File: src/rtl/jk_pkg.sv
// ---------------------------------------------------------------------------
// jk_pkg
// Shared definitions for JK flip-flop excitation drivers.
//   - jk_state_t      : controller state encoding (CLR / RUN / VERIFY), 2 bits
//   - JK_DEFAULT_*    : default bank width and count modulus
//   - jk_bit_drive_t  : per-bit {j, k} drive pair
//   - jk_excite_bit() : excitation for one bit, (n, q) -> {j, k}
// The excitation is per bit so any driver width can reuse it via generate-for.
// Optional feature macro used by the drivers: JK_LOAD_VERIFY_EN.
// ---------------------------------------------------------------------------
package jk_pkg;

    localparam int JK_DEFAULT_WIDTH = 4;
    localparam int JK_DEFAULT_MOD   = 10;

    typedef enum logic [1:0] {
        CLR    = 2'd0,
        RUN    = 2'd1,
        VERIFY = 2'd2
    } jk_state_t;

    typedef struct packed {
        logic j;
        logic k;
    } jk_bit_drive_t;

    // Set-only / reset-only excitation: a bit that must rise gets J, a bit
    // that must fall gets K, an unchanged bit gets neither. J=K=1 (toggle)
    // can never be produced because n & ~q and ~n & q are mutually exclusive.
    function automatic jk_bit_drive_t jk_excite_bit(input logic n, input logic q);
        jk_bit_drive_t drv;
        drv.j = n & ~q;
        drv.k = ~n & q;
        return drv;
    endfunction

endpackage

File: src/rtl/jk_count_driver_if.sv
// ---------------------------------------------------------------------------
// jk_count_driver_if
// Bundle between the count controller and its surroundings (JK bank + user).
//   q    : bank Q feedback            en   : count enable
//   up   : 1 = up, 0 = down           load : parallel load request
//   d    : load value                 j/k  : registered bank excitation
//   tc   : terminal count             busy : requests are being ignored
//   err  : sticky load-verify failure
// Modports:
//   slave  - the jk_count_driver itself
//   master - the environment that feeds requests/feedback and consumes drive
// ---------------------------------------------------------------------------
interface jk_count_driver_if #(
    parameter int WIDTH = 4
);
    logic [WIDTH-1:0] q;
    logic             en;
    logic             up;
    logic             load;
    logic [WIDTH-1:0] d;
    logic [WIDTH-1:0] j;
    logic [WIDTH-1:0] k;
    logic             tc;
    logic             busy;
    logic             err;

    modport slave (
        input  q, en, up, load, d,
        output j, k, tc, busy, err
    );

    modport master (
        output q, en, up, load, d,
        input  j, k, tc, busy, err
    );
endinterface

File: src/rtl/jk_count_driver_next_value.sv
// ---------------------------------------------------------------------------
// jk_next_value
// Combinational target selection for the modulo-MOD JK counter.
// Ports:
//   i_q    : current bank state
//   i_en   : count enable (already gated by the controller when busy)
//   i_up   : count direction
//   i_load : load request (already gated), has priority over i_en
//   i_d    : load value; out-of-range values load 0
//   o_n    : target value the bank must take on the next falling edge
//   o_tc   : the counting step wraps (9->0 up, 0->9 down for MOD=10)
// ---------------------------------------------------------------------------
module jk_next_value
    import jk_pkg::*;
#(
    parameter int WIDTH = JK_DEFAULT_WIDTH,
    parameter int MOD   = JK_DEFAULT_MOD
) (
    input  logic [WIDTH-1:0] i_q,
    input  logic             i_en,
    input  logic             i_up,
    input  logic             i_load,
    input  logic [WIDTH-1:0] i_d,
    output logic [WIDTH-1:0] o_n,
    output logic             o_tc
);
    // The modulus may equal 2**WIDTH, so range compares are done one bit wider.
    localparam logic [WIDTH:0]   MOD_EXT = (WIDTH+1)'(MOD);
    localparam logic [WIDTH-1:0] MAX_VAL = WIDTH'(MOD - 1);

    logic w_q_illegal;
    logic w_d_legal;

    assign w_q_illegal = ({1'b0, i_q} >= MOD_EXT);
    assign w_d_legal   = ({1'b0, i_d} <  MOD_EXT);

    always_comb begin
        o_n  = i_q;
        o_tc = 1'b0;
        if (i_load) begin
            o_n = w_d_legal ? i_d : '0;
        end else if (i_en && i_up) begin
            // Illegal states recover to 0 but are not a wrap, so no TC.
            if ((i_q == MAX_VAL) || w_q_illegal) begin
                o_n = '0;
            end else begin
                o_n = i_q + 1'b1;
            end
            o_tc = (i_q == MAX_VAL);
        end else if (i_en) begin
            if ((i_q == '0) || w_q_illegal) begin
                o_n = MAX_VAL;
            end else begin
                o_n = i_q - 1'b1;
            end
            o_tc = (i_q == '0);
        end
    end

endmodule

File: src/rtl/jk_count_driver.sv
// ---------------------------------------------------------------------------
// jk_count_driver
// Posedge excitation controller for a negedge-clocked bank of WIDTH JK
// flip-flops. Reads the bank Q back, picks a target (load / up / down /
// hold) and drives registered J/K so the bank settles on the target at the
// following falling edge.
// Ports:
//   i_clk   : system clock (this block uses the rising edge)
//   i_rst_n : asynchronous active-low reset; forces CLR drive immediately
//   bus     : jk_count_driver_if.slave (q, en, up, load, d -> j, k, tc,
//             busy, err)
// Build option:
//   JK_LOAD_VERIFY_EN defined  : after each load a VERIFY cycle compares the
//                                bank with the latched target; mismatch sets
//                                sticky err.
//   JK_LOAD_VERIFY_EN undefined: loads take one cycle, err is tied low.
// ---------------------------------------------------------------------------
module jk_count_driver
    import jk_pkg::*;
#(
    parameter int WIDTH = JK_DEFAULT_WIDTH,
    parameter int MOD   = JK_DEFAULT_MOD
) (
    input  logic               i_clk,
    input  logic               i_rst_n,
    jk_count_driver_if.slave   bus
);
    jk_state_t        r_state;
    jk_state_t        w_state_next;

    logic [WIDTH-1:0] r_j;
    logic [WIDTH-1:0] r_k;
    logic             r_tc;
    logic [WIDTH-1:0] w_j_next;
    logic [WIDTH-1:0] w_k_next;
    logic             w_tc_next;

    logic             w_run;
    logic             w_en_gated;
    logic             w_load_gated;
    logic [WIDTH-1:0] w_n;
    logic             w_tc_calc;
    logic [WIDTH-1:0] w_j_run;
    logic [WIDTH-1:0] w_k_run;

    // Requests only take effect in RUN; in CLR/VERIFY they are dropped.
    assign w_run        = (r_state == RUN);
    assign w_en_gated   = bus.en   & w_run;
    assign w_load_gated = bus.load & w_run;

    jk_next_value #(
        .WIDTH (WIDTH),
        .MOD   (MOD)
    ) u_next_value (
        .i_q    (bus.q),
        .i_en   (w_en_gated),
        .i_up   (bus.up),
        .i_load (w_load_gated),
        .i_d    (bus.d),
        .o_n    (w_n),
        .o_tc   (w_tc_calc)
    );

    generate
        for (genvar gi = 0; gi < WIDTH; gi++) begin : g_excite
            jk_bit_drive_t w_drv;
            assign w_drv       = jk_excite_bit(w_n[gi], bus.q[gi]);
            assign w_j_run[gi] = w_drv.j;
            assign w_k_run[gi] = w_drv.k;
        end
    endgenerate

    // ---------------- state register ----------------
    always_ff @(posedge i_clk or negedge i_rst_n) begin
        if (!i_rst_n) begin
            r_state <= CLR;
        end else begin
            r_state <= w_state_next;
        end
    end

    // ---------------- next-state logic ----------------
    always_comb begin
        w_state_next = r_state;
        case (r_state)
            CLR: w_state_next = RUN;
`ifdef JK_LOAD_VERIFY_EN
            RUN: w_state_next = bus.load ? VERIFY : RUN;
`else
            RUN: w_state_next = RUN;
`endif
            VERIFY:  w_state_next = RUN;
            default: w_state_next = CLR;
        endcase
    end

    // ---------------- output logic ----------------
    // J/K/TC for the state being left are computed here and registered below,
    // so they are stable well before the bank's falling edge.
    always_comb begin
        w_j_next  = '0;
        w_k_next  = '0;
        w_tc_next = 1'b0;
        case (r_state)
            CLR: begin
                w_k_next = '1;
            end
            RUN: begin
                w_j_next  = w_j_run;
                w_k_next  = w_k_run;
                w_tc_next = w_tc_calc;
            end
            VERIFY: begin
                // Hold the bank still while it is being compared.
                w_j_next = '0;
                w_k_next = '0;
            end
            default: begin
                w_k_next = '1;
            end
        endcase
    end

    always_ff @(posedge i_clk or negedge i_rst_n) begin
        if (!i_rst_n) begin
            r_j  <= '0;
            r_k  <= '1;
            r_tc <= 1'b0;
        end else begin
            r_j  <= w_j_next;
            r_k  <= w_k_next;
            r_tc <= w_tc_next;
        end
    end

`ifdef JK_LOAD_VERIFY_EN
    logic [WIDTH-1:0] r_target;
    logic [WIDTH-1:0] w_target_next;
    logic             r_err;
    logic             w_err_next;

    // The target is latched in the load cycle; the bank has taken it by the
    // next rising edge, which is when VERIFY compares.
    always_comb begin
        w_target_next = r_target;
        w_err_next    = r_err;
        if (w_load_gated) begin
            w_target_next = w_n;
        end
        if ((r_state == VERIFY) && (bus.q != r_target)) begin
            w_err_next = 1'b1;
        end
    end

    always_ff @(posedge i_clk or negedge i_rst_n) begin
        if (!i_rst_n) begin
            r_target <= '0;
            r_err    <= 1'b0;
        end else begin
            r_target <= w_target_next;
            r_err    <= w_err_next;
        end
    end

    assign bus.err = r_err;
`else
    assign bus.err = 1'b0;
`endif

    assign bus.j    = r_j;
    assign bus.k    = r_k;
    assign bus.tc   = r_tc;
    assign bus.busy = (r_state != RUN);

endmodule

File: src/flat_wrapper.sv
// flat-port wrapper written by rule: the top's interface ports become plain ports
module jk_count_driver_flat import jk_pkg::*;
#(
    parameter int WIDTH = JK_DEFAULT_WIDTH,
    parameter int MOD   = JK_DEFAULT_MOD
)
  (i_clk, i_rst_n, bus_q, bus_en, bus_up, bus_load, bus_d, bus_j, bus_k, bus_tc, bus_busy, bus_err);
  jk_count_driver_if #(.WIDTH(WIDTH)) bus_i ();
  input  logic i_clk;
  input  logic i_rst_n;
  input wire logic [$bits(bus_i.q)-1:0] bus_q;
  input wire logic [$bits(bus_i.en)-1:0] bus_en;
  input wire logic [$bits(bus_i.up)-1:0] bus_up;
  input wire logic [$bits(bus_i.load)-1:0] bus_load;
  input wire logic [$bits(bus_i.d)-1:0] bus_d;
  output wire logic [$bits(bus_i.j)-1:0] bus_j;
  output wire logic [$bits(bus_i.k)-1:0] bus_k;
  output wire logic [$bits(bus_i.tc)-1:0] bus_tc;
  output wire logic [$bits(bus_i.busy)-1:0] bus_busy;
  output wire logic [$bits(bus_i.err)-1:0] bus_err;
  assign bus_i.q = bus_q;
  assign bus_i.en = bus_en;
  assign bus_i.up = bus_up;
  assign bus_i.load = bus_load;
  assign bus_i.d = bus_d;
  assign bus_j = bus_i.j;
  assign bus_k = bus_i.k;
  assign bus_tc = bus_i.tc;
  assign bus_busy = bus_i.busy;
  assign bus_err = bus_i.err;
  jk_count_driver #(.WIDTH(WIDTH), .MOD(MOD)) u_core (.i_clk(i_clk), .i_rst_n(i_rst_n), .bus(bus_i));
endmodule
File: config.mk
export PLATFORM = asap7
export DESIGN_NAME = jk_count_driver_flat
export DESIGN_NICKNAME = d
export VERILOG_FILES = /design/src/rtl/jk_pkg.sv /design/src/rtl/jk_count_driver_if.sv /design/src/rtl/jk_count_driver_next_value.sv /design/src/rtl/jk_count_driver.sv /design/src/flat_wrapper.sv
export SDC_FILE = /design/constraint.sdc
export NUM_CORES = 1
export LEC_CHECK = 0
export BUFFER_PORTS_ARGS = -buffer_cell BUFx2_ASAP7_75t_R
export CAP_MARGIN = 20
export CORE_MARGIN = 0.5
export CORE_UTILIZATION = 47
export CORNER = BC
export CTS_CLUSTER_DIAMETER = 25
export CTS_CLUSTER_SIZE = 14
export DETAILED_ROUTE_END_ITERATION = 7
export PLACE_DENSITY = 0.77
export SETUP_SLACK_MARGIN = 30.0
export SLEW_MARGIN = 10
export SYNTH_ARGS = -nofsm -noshare
export SYNTH_HDL_FRONTEND = slang
export SYNTH_SLANG_ARGS = --single-unit
File: constraint.sdc
# times in ps, capacitances in fF
create_clock -name i_clk -period 150 [get_ports i_clk]
set_input_delay 15 -clock i_clk [delete_from_list [all_inputs] [get_ports i_clk]]
set_output_delay 15 -clock i_clk [all_outputs]
set_load 0.5 [all_outputs]
After elaboration in Yosys (flattened, before gate mapping)

Index checks and enable logic that the tools add are counted.

Register bits after elaboration: 10
Input port bits: 13
Output and inout bits: 11
Logic and storage cells: 49

$add $sub $neg: 2
Magnitude comparators: 2
Eq/ne operators: 4
Multiplexer cells: 13
Bitwise logic cells: 18
Reductions and logical operators: 6

Operator list:

| cell                                                                | count |
|---|---|
| 4-bit two-way mux                                                   | 7 |
| 1-bit bitwise AND                                                   | 10 |
| 1-bit NOT                                                           | 8 |
| 4-bit one-hot mux with 2 select lines                               | 1 |
| 1-bit two-way mux                                                   | 5 |
| 4-bit by 1-bit adder with 4-bit output (second input constant)      | 1 |
| 4-bit == test (second input constant)                               | 1 |
| 4-bit >= comparator (second input constant)                         | 1 |
| 4-bit logical NOT                                                   | 1 |
| 4-bit < comparator (second input constant)                          | 1 |
| 4-bit by 1-bit subtractor with 4-bit output (second input constant) | 1 |
| 3-bit OR reduction                                                  | 1 |
| 1-bit by 2-bit == test with 1-bit output (second input constant)    | 1 |
| 2-bit logical NOT                                                   | 1 |
| 1-bit logical OR                                                    | 2 |
| 1-bit == test (second input constant)                               | 1 |
| 1-bit logical AND                                                   | 1 |
| 1-bit != test (second input constant)                               | 1 |

Depth between registers and ports, before layout

Gate-level depths: netlist (run 1).

Word-level depth: 9
Gate-level depth with buffers: 5
Mapped depth without buffers: 4

Modules after synthesis

From an unflattened synthesis (run 1), not the netlist that was laid out.

Cells, all modules: 92
Area, all modules: 11.037 um2

Modules (own cells, without submodules):

| module          | instances | cells each | area an instance (um2) | seq. area each (um2) |
|---|---|---|---|---|
| jk_count_driver | 1         | 39         | 5.847                  | 3.791 |
| jk_next_value   | 1         | 53         | 5.190                  | 0.000 |

Worst setup path before layout (run 1)

No wires, ideal clock.

Path type: flip-flop to flip-flop
From: reg u_core.r_state[0]
To: reg u_core.r_j[3], in the netlist u_core.bus.j[3]
Library setup time: 14.6 ps
Arrival: 141.7 ps
Data required time: 135.4 ps
Slack: -6.3 ps
Stages on the path, launching flop included: 6
Buffers on the path: 1
Clock period less this slack: 156.3 ps
Cell sequence: DFFASRHQNx1 INVx1 NAND2x1 BUFx2 AND4x1 OA21x2

Longest elaborated chain between the ends: 7
Elaborated cells on any way between the ends: 9
Those cells by class: eq/ne (1); mux (4); bitwise (3); reduce/logical (1)

Ends and longest elaborated chain:

| element                                                | line                                                               | source |
|---|---|---|
| start: declaration                                     | jk_count_driver.sv:28                                              | `jk_state_t r_state;` |
| start signal: assignment                               | jk_count_driver.sv:78                                              | `r_state <= w_state_next;` |
| 1-bit == test (*)                                      | jk_count_driver.sv:47, jk_count_driver.sv:104                      |  |
| 1-bit bitwise AND                                      | jk_count_driver.sv:48                                              | `assign w_en_gated = bus.en & w_run;` |
| 4-bit two-way mux or 1-bit logical AND (tied branches) | jk_count_driver_next_value.sv:50, jk_count_driver_next_value.sv:42 |  |
| 4-bit two-way mux                                      | jk_count_driver_next_value.sv:42                                   | `end else if (i_en && i_up) begin` |
| 4-bit two-way mux                                      | jk_count_driver_next_value.sv:40                                   | `if (i_load) begin` |
| 1-bit bitwise AND                                      | jk_pkg.sv:32                                                       | `drv.j = n & ~q;` |
| 4-bit two-way mux (*)                                  | jk_count_driver.sv:104                                             | `case (r_state)` |
| via u_core.w_j_next[3]                                 | jk_count_driver.sv:34                                              | `logic [WIDTH-1:0] w_j_next;` |
| end signal: assignment                                 | jk_count_driver.sv:130                                             | `r_j <= w_j_next;` |
| end: declaration                                       | jk_count_driver.sv:31                                              | `logic [WIDTH-1:0] r_j;` |

Mark *: on every way through the listed nets, which the timed path passes. The rest lies on a longest branch.

Worst setup path in the final report (run 1)

From: reg u_core.r_state[0]
To: reg u_core.r_k[2], in the netlist u_core.bus.k[2]

Longest elaborated chain between the ends: 8
Elaborated cells on any way between the ends: 11
Those cells by class: eq/ne (2); mux (4); bitwise (4); reduce/logical (1)

Ends and longest elaborated chain:

| element                                                | line                                                               | source |
|---|---|---|
| 1-bit == test                                          | jk_count_driver.sv:47, jk_count_driver.sv:104                      |  |
| 1-bit bitwise AND                                      | jk_count_driver.sv:48                                              |  |
| 4-bit two-way mux or 1-bit logical AND (tied branches) | jk_count_driver_next_value.sv:50, jk_count_driver_next_value.sv:42 |  |
| 4-bit two-way mux                                      | jk_count_driver_next_value.sv:42                                   |  |
| 4-bit two-way mux                                      | jk_count_driver_next_value.sv:40                                   |  |
| 1-bit NOT                                              | jk_pkg.sv:33                                                       | `drv.k = ~n & q;` |
| 1-bit bitwise AND                                      | jk_pkg.sv:33                                                       |  |
| 4-bit one-hot mux with 2 select lines (*)              | jk_count_driver.sv:104                                             |  |
| via u_core.w_k_next[2]                                 | jk_count_driver.sv:35                                              | `logic [WIDTH-1:0] w_k_next;` |
| end signal: assignment                                 | jk_count_driver.sv:131                                             | `r_k <= w_k_next;` |
| end: declaration                                       | jk_count_driver.sv:32                                              | `logic [WIDTH-1:0] r_k;` |

Marked as above.

==> results of run 1 <==
==> power breakdown <==
group / internal, mW / leakage, nW / total [mW] / switching [mW]
clock network: 0.0269 / 0.130 / 0.0567 / 0.0298
registers: 0.0821 / 1.14 / 0.0844 / 0.00222
logic: 0.0488 / 6.60 / 0.0930 / 0.0443
total: 0.158 / 7.87 / 0.234 / 0.0763
==> registers in the layout, summed over array words and instances (netlist names) <==
name / count
u_core.bus.tc: 1
u_core.bus.k: 4
u_core.r_state: 1
u_core.bus.j: 4
==> what timing repair did <==
item                                    CTS  global route
gates resized for setup                   2             9
hold buffers                              3             0
setup buffers                             1             2
endpoints found under the hold margin    10             0
pin swaps                                 0             4
endpoints found under the setup margin    9            10
==> stage by stage <==
step / hold WS (ps) / worst slack [ps] / setup TNS, ps
5_1_grt: 5.09 / -2.24 / -2.24
4_1_cts: 5.03 / 0.967 / 0
6_report: 4.90 / 0.385 / 0
3_3_place_gp: 19.9 / 4.86 / 0
3_5_place_dp: 19.8 / 2.59 / 0
2_1_floorplan: -10.8 / 5.95 / 0
==> final cells by class <==
class,instances,area (sq um)
Tie cell,12,0.525
Tap cell,36,1.05
Sequential cell,10,3.79
Clock buffer,3,0.219
Multi-Input combinational cell,54,6.49
Timing Repair Buffer,35,3.03
Fill cell,144,8.02
Inverter,17,0.758
==> layer usage <==
metal	vias to the layer above	GRT usage, %
M2	479	15.6
M6	0	0
M4	7	1.94
M7	-	0
M3	48	16.3
M1	379	-
M5	0	1.50
==> cells by family after synthesis <==
logic type / count (synthesis) / synth area share (%)
and+or+nand+nor: 26 / 21.3
buffers and inverters: 24 / 12.7
AOI/OAI and AO/OA: 25 / 28.7
other: 2 / 0.746
DFF: 10 / 32.3
xor gates and xnor gates: 3 / 4.23
==> worst min path at each step <==
stage / from / to / depth (start not counted)
after global routing: bus_d[1] / u_core.bus.j[1]$_DFF_PN0_ / 3
after detailed placement: i_rst_n / u_core.bus.j[1]$_DFF_PN0_ / 1
after floorplan: i_rst_n / u_core.bus.k[0]$_DFF_PN1_ / 0
final: bus_d[2] / u_core.bus.j[2]$_DFF_PN0_ / 3
after CTS: bus_d[1] / u_core.bus.j[1]$_DFF_PN0_ / 3
after global placement: i_rst_n / u_core.bus.j[1]$_DFF_PN0_ / 1
==> placed cells by master (no fill, tap or decap), drive strengths merged, types with 2 or more instances in the layout <==
master	Yosys	routed
AO221	2	2
OR4	4	4
AND2	4	4
OR3	3	3
INV	17	17
OA211	2	2
DFFASRHQN	10	10
AOI211	3	3
AND3	2	2
NOR2	4	4
OA21	4	4
AND4	3	3
OR5	2	2
AO31	3	3
AO21	5	5
BUF	7	38
NAND2	3	3
AOI21	2	2
TIEHI	1	11
XNOR2	3	3
AO22	2	2
==> critical path, stage by stage (launching register included) <==
cell	delay, ps
DFFASRHQNx1	49
INVx2	17
BUFx3	17
AO31x2	15
AO22x2	17
AO221x2	20
==> flow_metrics.py, run 1 <==
metrics = {
    "worst_setup_path": {
        "path_max_fanout": 5,
        "rrSetupSlack_ps": 0.4,
        "timing.rr.end": "u_core.bus.k[2]$_DFF_PN1_",
        "arrival_ps": 164,
        "critPathLaunch": "u_core.r_state[0]$_DFF_PN0_",
        "rr_worst_depth": 5,
        "worstSetupEndpoint": "u_core.bus.k[2]$_DFF_PN1_",
        "critPathKind": "flop to flop",
        "reg2reg_from": "u_core.r_state[0]$_DFF_PN0_",
        "crit_path_end_kind": "flop",
        "critical_path_required_ps": 164,
        "start_kind": "flop",
    },
    "route": {
        "drt-m2-wl_microns": 75,
        "ant_nets": 0,
        "wire_per_inst_microns": 1.22,
        "vias": 913,
        "m4_length_microns": 17,
        "drc": 0,
        "firstDrtPassIters": 2,
        "vias_per_cell": 5.47,
        "routed_wl_microns": 204,
        "top_layer": "M5",
        "first_iter_violations": 17,
        "wl_m3_microns": 108,
    },
    "floorplan": {
        "core_sq_um": 23.9,
        "die_h_microns": 5.99,
        "fp.dieArea_sq_um": 35.9,
        "die_w_microns": 5.99,
        "start_util_pct": 49.1,
        "num_rows": 18,
        "io_pins": 24,
    },
    "power_and_ir_drop": {
        "power.density_mw_per_mm2": 14800,
        "power.total_uw": 234,
        "power.leakage_nw": 7.87,
        "irDropWorstVdd_uv": 6390,
    },
    "grt": {
        "overflow": 0,
        "grt_pass1_vias": 885,
        "grt_max_degree": 12,
        "grt_pass1_wl_microns": 339,
        "grtUsageTotal_pct": 7.31,
    },
    "cells_and_area": {
        "final_area_sq_um": 15.9,
        "areaGrowthSynthToFinish_pct": 35.3,
        "finalNonFillerCells": 167,
        "fin_nets": 146,
        "antenna_cells": 0,
        "drive_gt1_share_pct": 45.8,
        "finish.utilization_pct": 66.4,
    },
    "logic_synthesis": {
        "ys_top_cells_by_area": "DFFASRHQNx1 (32%), INVx1 (6.3%), AO31x2 (6.0%)",
        "netlist_area_sq_um": 11.7,
        "synthArstFlopShare_pct": 100,
        "synth_common_cells": "INVx1 (17), DFFASRHQNx1 (10)",
        "avgSynthCellArea_sq_um": 0.130,
        "synth_cell_types": 32,
        "yosysWarnings": 1,
        "netlist_instances": 90,
        "yosys.cell_count.top_type": "INVx1",
        "synth_ff_type": "DFFASRHQNx1",
        "synth_seq_area_share_pct": 32.3,
        "ys_ff_latch": 10,
        "synth_top_area_share_pct": 32.3,
        "synth_top_cell_by_area": "DFFASRHQNx1",
    },
    "placed_design": {
        "routabilityCongestion": 0.484,
        "dp_cells": 158,
        "hpwl_microns": 162,
        "numPortBuffers": 22,
        "place_area_sq_um": 14.7,
    },
    "sta": {
        "setup_viol_count_final": 0,
        "period_share_pct": 99.7,
        "hold_viol_final": 0,
        "drv_slew": 0,
        "finalClockSkew_ps": 1.48,
        "fin_crit_ps": 150,
        "rsz0062_at_grt": "yes",
        "fmax_ghz": 6.68,
        "relSlewSlack_pct": 90.9,
        "tightestPinTransition_ps": 29.0,
    },
    "cts": {
        "clkTransAtPathRegs_ps": 13,
        "cts_buffers": 3,
        "cts_tree": "done",
        "cts_htree_levels": 1,
        "cts_buffer_depth": 2,
        "clockRootBuffer": "BUFx2",
        "clock_latency_ps": 28,
        "clock_sinks": 10,
    },
    "job": {
        "cap_violations": 0,
    },
    "outcome": {
        "status": "completed",
    },
    "worst_hold_path": {
        "hold_class": "input port to flop",
    },
}
(Power assumes the default switching activity.)
==> run 2: changes to the inputs <==
Settings changed: SYNTH_HIERARCHICAL set to 1, SYNTH_MINIMUM_KEEP_SIZE set to 0.
==> run 2 against run 1 <==
Effect of this change: the flow now finishes with violations (negative setup slack); register-to-register slack lost 33 ps; critical path type unchanged; synthesized cell count up 2.2%; count of clock-buffer cells in the layout stayed put; highest routed layer unchanged; critical endpoint is now u_core/bus.j[1]$_DFF_PN0_; wire length is 4.4% lower; hold slack gained 1.9 ps; sequential power decreased by 3.9%; clock skew decreased by 0.073 ps; cell area fell by 0.74%.
==> flow_metrics.py, run 2 <==
metrics = {
    "outcome": {
        "status": "complete, but fails checks",
        "violations": "negative setup slack",
    },
    "logic_synthesis": {
        "synth_cell_types": 30,
        "ys_top_cells_by_area": "DFFASRHQNx1 (34%), INVx1 (7.1%), OA21x2 (5.5%)",
        "synth_top_area_share_pct": 34.3,
        "synth_ff_type": "DFFASRHQNx1",
        "avgSynthCellArea_sq_um": 0.120,
        "ys_ff_latch": 10,
        "synthArstFlopShare_pct": 100,
        "synth_common_cells": "INVx1 (18), DFFASRHQNx1 (10), OA21x2 (6)",
        "netlist_area_sq_um": 11.0,
        "yosys.cell_count.top_type": "INVx1",
        "synth_top_cell_by_area": "DFFASRHQNx1",
        "netlist_instances": 92,
        "synth_seq_area_share_pct": 34.3,
        "yosysWarnings": 34,
    },
    "worst_setup_path": {
        "path_max_fanout": 8,
        "rr_worst_depth": 8,
        "critical_path_required_ps": 165,
        "crit_chain": "INVx2 -> AND2x4 -> INVx4 -> OR3x1 -> OA21x2 -> AO221x1 -> AOI22x1 -> AND3x2",
        "timing.rr.end": "u_core/bus.j[1]$_DFF_PN0_",
        "critPathKind": "flop to flop",
        "rrSetupSlack_ps": -33,
        "arrival_ps": 197,
        "cpPeakStageDelay_ps": 45,
        "critPathSlowestCell": "DFFASRHQNx1",
        "reg2reg_from": "u_core/r_state[0]$_DFF_PN0_",
        "crit_path_end_kind": "flop",
        "start_kind": "flop",
        "cp_top_family": "simple AND/OR/NAND/NOR gates",
        "critPathBufInv": 2,
    },
    "power_and_ir_drop": {
        "power_frac_clock_pct": 24.6,
        "seqPwrFrac_pct": 34.8,
        "power.density_mw_per_mm2": 14800,
        "switching_power_uw": 76.5,
        "power.total_uw": 233,
        "swShare_pct": 32.9,
        "irDropWorstVdd_uv": 6320,
        "p_comb_share_pct": 40.6,
        "p_int_uw": 156,
        "power.leakage_nw": 8.53,
    },
    "grt": {
        "m2_usage_pct": 14.8,
        "grt_max_degree": 10,
        "grt_pass1_vias": 916,
        "use_m4_pct": 1.49,
        "grtUsageTotal_pct": 7.86,
        "grt_pass1_wl_microns": 340,
        "busiest_layer": "M3",
        "grtUsagem3_pct": 17.6,
        "overflow": 0,
    },
    "route": {
        "firstDrtPassIters": 1,
        "vias": 947,
        "vias_per_cell": 5.35,
        "drc": 0,
        "ant_nets": 0,
        "routed_wl_microns": 195,
        "wire_per_inst_microns": 1.10,
        "first_iter_violations": 0,
    },
    "floorplan": {
        "io_pins": 24,
        "die_h_microns": 5.85,
        "die_w_microns": 5.85,
        "start_util_pct": 50.6,
        "num_rows": 17,
        "fp.dieArea_sq_um": 34.2,
        "core_sq_um": 21.8,
    },
    "cts": {
        "clock_latency_ps": 28,
        "clock_sinks": 10,
        "clockRootBuffer": "BUFx2",
        "cts_tree": "done",
        "cts_buffers": 3,
        "cts_htree_levels": 1,
        "cts_buffer_depth": 2,
        "clkTransAtPathRegs_ps": 12,
    },
    "cells_and_area": {
        "final_cell_mix": "BUFx2 (28), INVx1 (17), BUFx3 (17)",
        "fin_nets": 158,
        "antenna_cells": 0,
        "fillers": 125,
        "areaGrowthSynthToFinish_pct": 42.7,
        "drive_gt1_share_pct": 53.1,
        "finish.utilization_pct": 72.2,
        "final_common_cell": "BUFx2",
    },
    "sta": {
        "rsz0062_at_grt": "yes",
        "setup_viol_count_final": 8,
        "layout_setup_ws_ps": -32.6,
        "fmax_ghz": 5.48,
        "finalClockSkew_ps": 1.40,
        "period_share_pct": 122,
        "tns_ps": -179,
        "tightestPinTransition_ps": 33.3,
        "hold_viol_final": 0,
        "drv_slew": 0,
        "fin_crit_ps": 183,
        "relSlewSlack_pct": 89.6,
    },
    "worst_hold_path": {
        "hold_class": "input port to asynchronous set/reset pin",
    },
    "placed_design": {
        "numPortBuffers": 22,
        "post-place-ws_ps": -30.5,
        "hpwl_microns": 162,
        "routabilityCongestion": 0.483,
    },
    "job": {
        "cap_violations": 0,
    },
}
-- run 2: cell count changes after synthesis, moves of 3 or more --
cell | before | now
AO31x2 | 3 | 0
OAI21x1 | 1 | 5
AO21x1 | 4 | 1
INVx2 | 0 | 3
AOI211x1 | 3 | 0
AND3x2 | 0 | 3
-- run 2: worst max-delay path by stage --
stage                                startpoint                        end  slack [ps]  depth (start not counted)
floorplan           u_core/r_state[0]$_DFF_PN0_  u_core/bus.j[1]$_DFF_PN0_         -45                          9
global placement    u_core/r_state[0]$_DFF_PN0_  u_core/bus.j[1]$_DFF_PN0_         -28                          8
detailed placement  u_core/r_state[0]$_DFF_PN0_  u_core/bus.j[1]$_DFF_PN0_         -30                          8
CTS                 u_core/r_state[0]$_DFF_PN0_  u_core/bus.j[1]$_DFF_PN0_         -31                          8
global route        u_core/r_state[0]$_DFF_PN0_  u_core/bus.j[1]$_DFF_PN0_         -36                          8
finish              u_core/r_state[0]$_DFF_PN0_  u_core/bus.j[1]$_DFF_PN0_         -33                          8
-- run 2: repair_timing --
| action | CTS | global route |
|---|---|---|
| hold buffers | 3 | 0 |
| setup buffers | 3 | 0 |
| pin swaps | 5 | 2 |
| resized for setup | 4 | 0 |
| setup endpoints to repair | 9 | 9 |
| endpoints found under the hold margin | 10 | 0 |
-- run 2: power groups by stage --
| stage | Sequential [mW] | Combinational [mW] | Clock (mW) |
|---|---|---|---|
| 2_1_floorplan | 0.0825 | 0.0587 | 0 |
| 3_3_place_gp | 0.0826 | 0.0879 | 0 |
| 3_5_place_dp | 0.0827 | 0.0887 | 0 |
| 4_1_cts | 0.0811 | 0.0945 | 0.0583 |
| 5_1_grt | 0.0812 | 0.0986 | 0.0616 |
| 6_report | 0.0811 | 0.0943 | 0.0572 |
-- run 2: cell families after synthesis --
kind of cell	share of synthesized area, %
buffers and inverters	17.0
AO/OA/AOI/OAI	20.9
flip-flops	34.3
AND/OR/NAND/NOR	26.9
other	0.793
-- run 2: stage by stage --
step           cell area, sq um  hold slack, ps  instances
6_report                   15.7            6.79        177
5_1_grt                    15.7            5.61        177
4_1_cts                    15.7            6.60        177
3_5_place_dp               14.9            19.7        168
3_3_place_gp               14.9            19.9        168
2_1_floorplan              11.7           -10.8        102
-- run 2: layout make-up --
cell class	count	area, sq um	area share, %
multi-input cells	51	5.39	34.3
flip-flops and latches	10	3.79	24.1
repair buffers	44	3.60	22.9
inverters	23	1.22	7.78
well taps	34	0.991	6.30
tie cells	12	0.525	3.33
clock buffers	3	0.219	1.39
-- run 2: per-layer routing --
metal	wire (microns)	vias up
M1	-	392
M2	62	484
M3	107	56
M4	15	15
M5	9	0
M6	0	0
M7	0	-
-- run 2: worst min-delay path, stage by stage --
cell   delay, ps
BUFx2         10
BUFx2         11
BUFx2         18
==> run 3: changes to the inputs <==
Settings changed: ABC_AREA set to 1, CORE_UTILIZATION 47 to 48, PLACE_DENSITY 0.77 to 0.78.
==> run 3 against run 2 <==
Effect of this change: the flow still finishes with violations (negative setup slack); clock skew down 0.44 ps; clock power increased by 63%; global-route usage up 0.53 points; largest power group unchanged; highest routed layer unchanged.
==> flow_metrics.py, run 3 <==
metrics = {
    "sta": {
        "layout_setup_ws_ps": -31.3,
        "finalClockSkew_ps": 0.967,
        "tns_ps": -246,
        "timing.hold.ws_ps": 6.39,
        "fmax_ghz": 5.52,
        "rsz0062_at_grt": "yes",
        "fin_crit_ps": 181,
        "setup_viol_count_final": 9,
        "hold_viol_final": 0,
        "period_share_pct": 121,
        "drv_slew": 0,
        "relSlewSlack_pct": 82.3,
        "tightestPinTransition_ps": 56.6,
    },
    "worst_setup_path": {
        "start_kind": "flop",
        "critical_path_required_ps": 166,
        "crit_chain": "INVx8 -> AND2x4 -> AND2x4 -> NAND3x2 -> OAI21x1 -> OAI21x1 -> NAND2x2 -> INVx2 -> NOR3x1",
        "reg2reg_from": "u_core/r_state[0]$_DFF_PN0_",
        "crit_path_end_kind": "flop",
        "critPathSlowestCell": "DFFASRHQNx1",
        "critPathLaunch": "u_core/r_state[0]$_DFF_PN0_",
        "path_max_fanout": 5,
        "rr_worst_depth": 9,
        "cpPeakStageDelay_ps": 60,
        "rrSetupSlack_ps": -31,
        "timing.rr.end": "u_core/bus.j[1]$_DFF_PN0_",
        "arrival_ps": 197,
        "critPathKind": "flop to flop",
    },
    "cells_and_area": {
        "final_common_cell": "BUFx2",
        "final_cell_mix": "BUFx2 (27), INVx1 (19), BUFx3 (13)",
        "finalNonFillerCells": 183,
        "antenna_cells": 0,
        "fin_nets": 161,
        "drive_gt1_share_pct": 43.5,
        "areaGrowthSynthToFinish_pct": 35.3,
        "final_area_sq_um": 16.8,
    },
    "grt": {
        "grtUsageTotal_pct": 8.38,
        "grt_max_degree": 9,
        "grt_pass1_vias": 884,
        "overflow": 0,
        "grt_pass1_wl_microns": 375,
    },
    "worst_hold_path": {
        "min_from": "bus_q[1]",
        "whs_path_depth": 2,
        "min_to": "u_core/bus.j[1]$_DFF_PN0_",
        "hold_class": "input port to flop",
    },
    "logic_synthesis": {
        "yosysWarnings": 34,
        "yosys.cell_count.top_type": "INVx1",
        "netlist_instances": 100,
        "synth_cell_types": 25,
        "synthArstFlopShare_pct": 100,
        "ys_ff_latch": 10,
        "netlist_area_sq_um": 12.4,
        "synth_ff_type": "DFFASRHQNx1",
        "avgSynthCellArea_sq_um": 0.124,
        "ys_top_cells_by_area": "DFFASRHQNx1 (30%), OAI21x1 (11%), INVx1 (8.1%)",
        "synth_seq_area_share_pct": 30.5,
        "synth_top_area_share_pct": 30.5,
        "synth_common_cells": "INVx1 (23), OAI21x1 (12), DFFASRHQNx1 (10)",
        "synth_top_cell_by_area": "DFFASRHQNx1",
    },
    "route": {
        "first_iter_violations": 1,
        "ant_nets": 0,
        "routed_wl_microns": 227,
        "firstDrtPassIters": 2,
        "drc": 0,
        "vias_per_cell": 5.07,
        "vias": 928,
        "wire_per_inst_microns": 1.24,
    },
    "cts": {
        "clockRootBuffer": "BUFx2",
        "cts_buffer_depth": 2,
        "cts_tree": "done",
        "clock_latency_ps": 29,
        "cts_buffers": 3,
        "cts_htree_levels": 1,
        "clkTransAtPathRegs_ps": 15,
        "clock_sinks": 10,
    },
    "floorplan": {
        "start_util_pct": 51.0,
        "core_sq_um": 24.4,
        "io_pins": 24,
        "die_h_microns": 6.09,
        "die_w_microns": 6.09,
        "fp.dieArea_sq_um": 37.1,
        "num_rows": 18,
    },
    "power_and_ir_drop": {
        "power.density_mw_per_mm2": 16600,
        "irDropWorstVdd_uv": 6960,
        "power.leakage_nw": 8.97,
    },
    "placed_design": {
        "routabilityCongestion": 0.478,
        "place_area_sq_um": 16.0,
        "hpwl_microns": 183,
        "numPortBuffers": 22,
        "dp_cells": 174,
    },
    "outcome": {
        "status": "complete, but fails checks",
        "violations": "negative setup slack",
    },
    "job": {
        "cap_violations": 0,
    },
}
==> run 3: per-stage QoR <==
step	worst slack, ps	util, %	power, mW
after floorplan	-27.6	-	0.156
after global placement	-26.3	65.4	0.181
after detailed placement	-28.4	65.4	0.183
after CTS	-30.3	68.3	0.277
after global routing	-36.1	68.9	0.287
final	-31.3	68.9	0.279
==> run 3: worst max path at each step <==
stage	to	slack, ps	cells after the start
after global placement	u_core/bus.j[2]$_DFF_PN0_	-26	10
after global routing	u_core/bus.j[1]$_DFF_PN0_	-36	9
after CTS	u_core/bus.j[2]$_DFF_PN0_	-30	10
after floorplan	u_core/bus.j[2]$_DFF_PN0_	-28	11
after detailed placement	u_core/bus.j[2]$_DFF_PN0_	-28	10
final	u_core/bus.j[1]$_DFF_PN0_	-31	9
==> run 3: area by class of cell <==
class                           instances  area (sq um)
Sequential cell                        10          3.79
Tie cell                               12         0.525
Fill cell                             138          7.58
Tap cell                               36          1.05
Clock buffer                            4         0.394
Timing Repair Buffer                   38          3.03
Multi-Input combinational cell         58          6.69
Inverter                               25          1.34
==> run 3: metal layers <==
layer	share of wire, %	up-vias	wire length (microns)	global-route usage [%]
M7	0	-	0	0
M6	0	0	0	0
M5	3.1	0	7	3.17
M4	7.5	12	17	1.18
M3	56	47	126	19.4
M2	33	488	76	16.9
M1	-	381	-	-
==> run 3: logic make-up (layout without fill, tap and decap cells) <==
logic type	Yosys count	count (layout)	synth area share, %
and+or+nand+nor	35	35	32.2
buffers and inverters	30	67	15.0
AOI/OAI and AO/OA	21	21	19.0
DFF	10	10	30.5
other	2	12	0.703
xor gates and xnor gates	2	2	2.58
==> run 3: timing repair <==
item	in CTS	in global routing
setup buffers	1	1
endpoints found under the setup margin	10	10
hold endpoints to repair	10	0
pin swaps	3	2
gates resized for setup	2	1
hold buffers	3	0
==> run 3: power breakdown <==
part,switching (mW),internal (mW)
registers,0.00280,0.0796
logic,0.0561,0.0469
clock network,0.0368,0.0566
==> run 3: worst max-delay path, delay by kind of cell (launching register included) <==
kind | cells | cell delay, ps
compound gates | 2 | 23
buf+inv | 2 | 16
flops | 1 | 60
simple gates | 5 | 66
